===== src/rtl/ex_div_unit.sv =====
// Iterative radix-2 restoring divider for RV32M DIV/DIVU/REM/REMU in the EX stage.
// Raises STALL while a divide occupies EX; DONE pulses for one cycle with RESULT valid.
module ex_div_unit #(
    parameter int WIDTH = 32
) (
    input  logic             i_clk,
    input  logic             i_reset,
    input  logic             i_start,
    input  logic [1:0]       i_op,
    input  logic [WIDTH-1:0] i_a,
    input  logic [WIDTH-1:0] i_b,
    input  logic             i_flush,
    output logic             o_busy,
    output logic             o_stall,
    output logic             o_done,
    output logic [WIDTH-1:0] o_result,
    output logic [1:0]       o_dbg_state
);

    localparam int CW = $clog2(WIDTH);
    localparam logic [WIDTH-1:0] MIN_INT = {1'b1, {(WIDTH-1){1'b0}}};

    typedef enum logic [1:0] {
        S_IDLE = 2'd0,
        S_CALC = 2'd1,
        S_FIN  = 2'd2
    } state_t;

    state_t           r_state;
    state_t           w_state_next;
    logic [CW-1:0]    r_count;
    logic [WIDTH-1:0] r_quo;
    logic [WIDTH-1:0] r_rem;
    logic [WIDTH-1:0] r_divisor;
    logic             r_neg_q;
    logic             r_neg_r;
    logic             r_op_rem;
    logic [WIDTH-1:0] r_result;

    // Operand decode used at the accept edge
    logic             w_signed;
    logic             w_a_neg;
    logic             w_b_neg;
    logic [WIDTH-1:0] w_a_mag;
    logic [WIDTH-1:0] w_b_mag;
    logic             w_div_zero;
    logic             w_ovf;
    logic             w_special;
    logic [WIDTH-1:0] w_special_result;

    assign w_signed   = ~i_op[0];
    assign w_a_neg    = w_signed & i_a[WIDTH-1];
    assign w_b_neg    = w_signed & i_b[WIDTH-1];
    assign w_a_mag    = w_a_neg ? (~i_a + WIDTH'(1)) : i_a;
    assign w_b_mag    = w_b_neg ? (~i_b + WIDTH'(1)) : i_b;
    assign w_div_zero = (i_b == '0);
    assign w_ovf      = w_signed & (i_a == MIN_INT) & (i_b == '1);
    assign w_special  = w_div_zero | w_ovf;

    always_comb begin
        w_special_result = '0;
        if (w_div_zero) begin
            w_special_result = i_op[1] ? i_a : '1;
        end else begin
            w_special_result = i_op[1] ? '0 : MIN_INT;
        end
    end

    // One restoring step: the shifted remainder is WIDTH+1 bits wide, but once the
    // trial subtraction succeeds the difference always fits back into WIDTH bits.
    logic [WIDTH:0]   w_shift;
    logic             w_ge;
    logic [WIDTH-1:0] w_diff;
    logic [WIDTH-1:0] w_rem_next;
    logic [WIDTH-1:0] w_quo_next;
    logic [WIDTH-1:0] w_final;
    logic             w_last;

    assign w_shift    = {r_rem, r_quo[WIDTH-1]};
    assign w_ge       = (w_shift >= {1'b0, r_divisor});
    assign w_diff     = w_shift[WIDTH-1:0] - r_divisor;
    assign w_rem_next = w_ge ? w_diff : w_shift[WIDTH-1:0];
    assign w_quo_next = {r_quo[WIDTH-2:0], w_ge};
    assign w_last     = (r_count == CW'(WIDTH-1));

    always_comb begin
        w_final = '0;
        if (r_op_rem) begin
            w_final = r_neg_r ? (~w_rem_next + WIDTH'(1)) : w_rem_next;
        end else begin
            w_final = r_neg_q ? (~w_quo_next + WIDTH'(1)) : w_quo_next;
        end
    end

    always_ff @(posedge i_clk) begin
        if (i_reset) begin
            r_state <= S_IDLE;
        end else begin
            r_state <= w_state_next;
        end
    end

    always_comb begin
        w_state_next = r_state;
        case (r_state)
            S_IDLE: if (i_start) w_state_next = w_special ? S_FIN : S_CALC;
            S_CALC: if (w_last) w_state_next = S_FIN;
            S_FIN:  w_state_next = S_IDLE;
            default: w_state_next = S_IDLE;
        endcase
        if (i_flush) begin
            w_state_next = S_IDLE;
        end
    end

    // Flush leaves every datapath register untouched, so RESULT keeps its last value.
    always_ff @(posedge i_clk) begin
        if (i_reset) begin
            r_count   <= '0;
            r_quo     <= '0;
            r_rem     <= '0;
            r_divisor <= '0;
            r_neg_q   <= 1'b0;
            r_neg_r   <= 1'b0;
            r_op_rem  <= 1'b0;
            r_result  <= '0;
        end else if (!i_flush) begin
            case (r_state)
                S_IDLE: begin
                    if (i_start) begin
                        if (w_special) begin
                            r_result <= w_special_result;
                        end else begin
                            r_quo     <= w_a_mag;
                            r_divisor <= w_b_mag;
                            r_rem     <= '0;
                            r_count   <= '0;
                            r_neg_q   <= (i_op == 2'b00) & (i_a[WIDTH-1] ^ i_b[WIDTH-1]);
                            r_neg_r   <= (i_op == 2'b10) & i_a[WIDTH-1];
                            r_op_rem  <= i_op[1];
                        end
                    end
                end
                S_CALC: begin
                    r_rem   <= w_rem_next;
                    r_quo   <= w_quo_next;
                    r_count <= r_count + 1'b1;
                    if (w_last) begin
                        r_result <= w_final;
                    end
                end
                default: ;
            endcase
        end
    end

    assign o_busy      = (r_state != S_IDLE);
    assign o_stall     = ((r_state == S_IDLE) && i_start) || (r_state == S_CALC);
    assign o_done      = (r_state == S_FIN);
    assign o_result    = r_result;
    assign o_dbg_state = r_state;

endmodule


===== config.mk =====
export PLATFORM = asap7
export DESIGN_NAME = ex_div_unit
export DESIGN_NICKNAME = d
export VERILOG_FILES = /design/src/rtl/ex_div_unit.sv
export SDC_FILE = /design/constraint.sdc
export NUM_CORES = 1
export LEC_CHECK = 0
export BUFFER_PORTS_ARGS = -buffer_cell BUFx2_ASAP7_75t_R
export CORE_ASPECT_RATIO = 1.75
export CORE_MARGIN = 1.5
export CORE_UTILIZATION = 29
export CORNER = WC
export CTS_CLUSTER_SIZE = 25
export DETAILED_ROUTE_END_ITERATION = 8
export PLACE_DENSITY = 0.46
export SLEW_MARGIN = 0
export SYNTH_ARGS = -nofsm -noshare
export SYNTH_HDL_FRONTEND = slang
export SYNTH_SLANG_ARGS = --single-unit

===== constraint.sdc =====
# times in ps, capacitances in fF
create_clock -name i_clk -period 1002 [get_ports i_clk]
set_input_delay 200.4 -clock i_clk [delete_from_list [all_inputs] [get_ports i_clk]]
set_output_delay 200.4 -clock i_clk [all_outputs]
set_load 10 [all_outputs]

# After elaboration in Yosys (flattened, before gate mapping)
# Index checks and enable logic that the tools add are counted.
[word_totals] ff_bits=138 latch_bits=0 ramBits=0 romBits=0 input_bits=70 output_inout_bits=37 memories=0
[op_classes] n_addsub=6 n_mul=0 n_div=0 magnitude_cmp=1 eq_ne=10 shifts=0 muxes=26 n_bitwise=15 n_reduce_logical=12
[ops] cell="$mux 32" count=16
[ops] cell="$pmux 32 s2" count=3
[ops] cell="$add 32x1->32 const B" count=4
[ops] cell="$not 32->32" count=4
[ops] cell="$eq 32x32->1 const B" count=2
[ops] cell="$ge 33x32->1" count=1
[ops] cell="$logic_not 32->1" count=1
[ops] cell="$sub 32x32->32" count=1
[ops] cell="$mux 5" count=2
[ops] cell="$pmux 5 s2" count=1
[ops] cell="$ne 2x2->1 const B" count=4
[ops] cell="$reduce_and 4->1" count=2
[ops] cell="$and 1x1->1" count=6
[ops] cell="$mux 2" count=3
[ops] cell="$add 5x1->5 const B" count=1
[ops] cell="$eq 5x5->1 const B" count=1
[ops] cell="$reduce_and 5->1" count=1
[ops] cell="$eq 2x2->1 const B" count=2
[ops] cell="$logic_not 2->1" count=2
[ops] cell="$pmux 2 s2" count=1
[ops] cell="$reduce_bool 2->1" count=2
[ops] cell="$not 1->1" count=3
[ops] cell="$eq 2x1->1 const B" count=1
[ops] cell="$reduce_and 2->1" count=1
[ops] cell="5 further kinds" count=5

# Logic depth before layout (Yosys ltp)
[logic_depth] ltp_word=8 mapped_depth=18

# Worst setup path before layout
# No wires, ideal clock.
[synth_timing] kind="input to register" start="input port i_a[4]" end="register r_result[31] (netlist: o_result[31])" setup_time_ps=8.5 t_arrival_ps=999.6 path_slack_ps=-6.1 path_stages=16 path_buffers=2 cell_sequence="OR5x1 -> OR5x1 -> OR3x1 -> OR4x1 -> OR5x1 -> OR2x2 -> BUFx3 -> NOR2x1 -> AOI21x1 -> AND3x2 -> OR2x2 -> AO221x1 -> AO21x1 -> AO21x1 -> OA211x2 -> BUFx2"
[synth_between] elab_chain_cells=6
[synth_rtl] item="from (decl)" line_no="10" source="input logic [WIDTH-1:0] i_a,"
[synth_rtl] item="$eq 32x32->1" line_no="57" source="assign w_ovf = w_signed & (i_a == MIN_INT) & (i_b == '1);"
[synth_rtl] item="$and 1x1->1 (2 in series)" line_no="57"
[synth_rtl] item="$or 1x1->1" line_no="58" source="assign w_special = w_div_zero | w_ovf;"
[synth_rtl] item="$ne 2x2->1 (no line)"
[synth_rtl] item="$reduce_and 5->1 (no line)"
[synth_rtl] item="to (signal assigned)" line_no="132" source="r_result <= w_special_result;"
[synth_rtl] item="to (signal assigned)" line_no="149" source="r_result <= w_final;"
[synth_rtl] item="to (decl)" line_no="38" source="logic [WIDTH-1:0] r_result;"
# No other way between the ends.
# A chain may end at the register's enable or synchronous reset.

# Final worst setup path
[layout_timing] start="register r_rem[25]" end="register r_result[19] (netlist: o_result[19])"
[layout_between] elab_chain_cells=8
[layout_rtl] item="from (decl)" line_no="33" source="logic [WIDTH-1:0] r_rem;"
[layout_rtl] item="from (signal assigned)" line_no="145" source="r_rem <= w_rem_next;"
[layout_rtl] item="$ge 33x32->1 (*)" line_no="80" source="assign w_ge = (w_shift >= {1'b0, r_divisor});"
[layout_rtl] item="$mux 32" line_no="82" source="assign w_rem_next = w_ge ? w_diff : w_shift[WIDTH-1:0];"
[layout_rtl] item="$not 32->32" line_no="89" source="w_final = r_neg_r ? (~w_rem_next + WIDTH'(1)) : w_rem_next;"
[layout_rtl] item="$add 32x1->32" line_no="89"
[layout_rtl] item="$mux 32" line_no="89"
[layout_rtl] item="$mux 32 (*)" line_no="88" source="if (r_op_rem) begin"
[layout_rtl] item="$mux 32 (*)" line_no="148" source="if (w_last) begin"
[layout_rtl] item="$pmux 32 s2 (*)" line_no="128" source="case (r_state)"
# Mark *: on every way between the ends. The rest lies on a longest branch, timed or not. The select of a mux whose other input is x is not followed.

==> results.py <==
metrics = {
    "logic_synthesis": {
        "post_synth_inst_count": 1676,
        "ys_async_sr_fraction": 0,
        "ys_flop_type": "DFFHQNx1_ASAP7_75t_R",
        "avgSynthCellArea_sq_um": 0.120,
        "synth.lib_cells_used.distinct": 37,
        "yosysSeqAreaShare": 0.201,
        "ys_seq_elements": 138,
        "synthesis.area_sq_um": 201,
        "syn_nets": 1747,
        "yosys_warnings": 1,
    },
    "layout": {
        "finish.cell_count_without_fillers": 2047,
        "mostFrequentLayoutCell": "BUFx2_ASAP7_75t_R",
        "layout.nets": 1849,
        "area_growth_syn_to_layout_pct": 11.6,
        "insertedDiodeCount": 0,
        "most-common-layout-cells": "BUFx2_ASAP7_75t_R, DFFHQNx1_ASAP7_75t_R, XNOR2x2_ASAP7_75t_R, AND2x2_ASAP7_75t_R, OA211x2_ASAP7_75t_R",
        "fraction_of_layout_cells_with_a_size_suffix_above_1": 0.476,
    },
    "critical_path": {
        "worst-endpoint-required_ps": 1108,
        "critical_path.endpoint_type": "flip-flop",
        "cp_max_fo": 8,
        "critPathArrivalTime_ps": 1081,
        "setup.worst_path.start_class": "flip-flop",
        "critPathKind": "reg2reg",
    },
    "timing": {
        "final_worst_path_cycle_share": 0.973,
        "finalCriticalPeriod_ps": 975,
        "rsz0062_at_grt": "no",
        "slew_violations": 0,
        "fin_worst_skew_ps": 10.4,
        "achievable_frequency_mhz": 1030,
        "setup_viol_count_final": 0,
        "timing.setup.tns_ps": 0,
        "finalHoldViolCount": 0,
        "whs_ps": 86.7,
        "timing.slew.headroom": 0.181,
        "worstMarginPinSlew_ps": 262,
    },
    "global_route": {
        "groute.usage.overall": 0.0866,
        "globalRoute.totalOverflow": 0,
        "global_route_wire_length_before_repair_um": 9200,
        "grt_pass1_vias": 14794,
        "largest_net_degree_at_the_start_of_global_routing": 50,
    },
    "clock_network": {
        "cts-htree-levels": 4,
        "clk_pin_slew_ps": 19,
        "cts_max_path_buffers": 2,
        "cts_setup_buffers": 0,
        "insertion_delay_ps": 119,
        "clk_root_buffer_cell": "BUFx8_ASAP7_75t_R",
        "cts-buffers-inserted": 17,
        "tritoncts_clock_tree": "done",
        "hold_buffers": 0,
        "cts_sinks": 138,
        "cts_resized": 0,
    },
    "floorplanning": {
        "floorplan.rows": 128,
        "chipHeight_um": 37.8,
        "die_width_um": 22.9,
        "floorplan.initialDensity": 0.293,
        "placeableCoreArea_sq_um": 685,
        "design.die.area_sq_um": 865,
        "ioPinCount": 107,
    },
    "placement": {
        "placed_cells": 2015,
        "buffer_ports.inserted": 106,
        "routabilityCongestion": 0.612,
        "dp.final_hpwl_um": 5170,
    },
    "detailed_routing": {
        "total_wire_length_um": 6420,
        "viasPerCell": 7.95,
        "post_drt_wl_per_cell_um": 3.14,
        "detailedRoute.firstPassIterationCount": 4,
        "number_of_drc_markers_after_the_initial_detailed_route_iteration": 279,
        "ant_nets": 0,
        "dr_total_vias": 16272,
        "drc": 0,
    },
    "worst_hold_path": {
        "hold_class": "reg2reg",
    },
    "power_and_ir_drop": {
        "pwr_density_cell_nw_per_um2": 2270,
        "vdd.ir_drop.worst_mv": 1.26,
        "leakage_nw": 3110,
    },
    "flow_run": {
        "max_cap_viol_count": 0,
    },
    "run_status": {
        "status": "finished, final reports clean",
    },
}
## Yosys cell counts, types with 24 or more instances
master,number,share of area
AND3x1_ASAP7_75t_R,78,0.034
OR3x1_ASAP7_75t_R,89,0.039
OA211x2_ASAP7_75t_R,121,0.070
AND2x2_ASAP7_75t_R,122,0.053
NAND2x1_ASAP7_75t_R,109,0.048
BUFx2_ASAP7_75t_R,147,0.053
DFFHQNx1_ASAP7_75t_R,138,0.20
INVx1_ASAP7_75t_R,120,0.026
AOI211x1_ASAP7_75t_R,34,0.030
NOR2x1_ASAP7_75t_R,27,0.012
AO21x1_ASAP7_75t_R,115,0.050
AND4x1_ASAP7_75t_R,35,0.018
OR2x2_ASAP7_75t_R,24,0.010
XOR2x2_ASAP7_75t_R,47,0.038
XNOR2x2_ASAP7_75t_R,130,0.10
OA21x2_ASAP7_75t_R,98,0.050
OR4x1_ASAP7_75t_R,26,0.013
OAI21x1_ASAP7_75t_R,37,0.022
## final timing paths
| kind | start | to | slack [ps] | depth (start not counted) |
|---|---|---|---|---|
| min | o_result[6]$_SDFFE_PP0P_ | o_result[6]$_SDFFE_PP0P_ | 87 | 1 |
| max | r_rem[25]$_SDFFE_PP0P_ | o_result[19]$_SDFFE_PP0P_ | 27 | 15 |
| min reg2reg | o_result[6]$_SDFFE_PP0P_ | o_result[6]$_SDFFE_PP0P_ | 87 | 1 |
| max reg2reg | r_rem[25]$_SDFFE_PP0P_ | o_result[19]$_SDFFE_PP0P_ | 27 | 15 |
## power by group
| group | internal [mW] | switching (mW) |
|---|---|---|
| Combinational | 0.0741 | 0.0788 |
| Sequential | 0.137 | 0.00766 |
| Clock | 0.145 | 0.0626 |
| Total | 0.356 | 0.149 |
## final cells by class
class | count | area, sq um
Multi-Input combinational cell | 1267 | 144
Timing Repair Buffer | 234 | 17.9
Inverter | 120 | 5.29
Clock inverter | 2 | 0.175
Fill cell | 3334 | 461
Tap cell | 256 | 7.46
Sequential cell | 138 | 40.3
Clock buffer | 30 | 8.63
## state kept, by name, summed over array words and instances (netlist names)
| signal | cells |
|---|---|
| r_neg_q | 1 |
| r_neg_r | 1 |
| o_result | 32 |
| r_count | 5 |
| r_op_rem | 1 |
| r_quo | 32 |
| o_dbg_state | 2 |
| r_rem | 32 |
| r_divisor | 32 |
## cell families after synthesis
kind of cell	synth area share
compound gates	0.316
xor+xnor	0.141
fa+ha+maj	0.00821
buf+inv	0.0813
flops	0.201
simple gates	0.252
## through the flow
step	cell area, sq um	power [mW]	util	worst slack [ps]
4_1_cts	224	0.511	0.327	27.0
3_3_place_gp	215	0.304	0.314	16.8
5_1_grt	224	0.521	0.327	12.0
2_1_floorplan	201	0.273	-	0.571
3_5_place_dp	215	0.304	0.314	10.3
6_report	224	0.508	0.327	26.6
## critical path, cell delays in order, from the launching register on
cell	delay, ps
DFFHQNx1_ASAP7_75t_R	107
XNOR2x2_ASAP7_75t_R	60
AND2x2_ASAP7_75t_R	33
AND5x1_ASAP7_75t_R	85
AND5x1_ASAP7_75t_R	82
OA22x2_ASAP7_75t_R	55
NOR2x1_ASAP7_75t_R	52
BUFx2_ASAP7_75t_R	65
AO21x1_ASAP7_75t_R	46
AOI22x1_ASAP7_75t_R	33
AND2x2_ASAP7_75t_R	53
AND4x1_ASAP7_75t_R	82
AOI211x1_ASAP7_75t_R	42
OA21x2_ASAP7_75t_R	46
OR4x1_ASAP7_75t_R	56
OA211x2_ASAP7_75t_R	55
## per-layer routing
layer  track usage  vias up  wire (um)
M7         0.00223        -         19
M6               0        6          1
M5          0.0168        5        122
M4          0.0131       77        293
M3           0.210      596       3670
M2           0.171     9417       2320
M1               -     6171          -
Power figures use the tool's default switching activity.
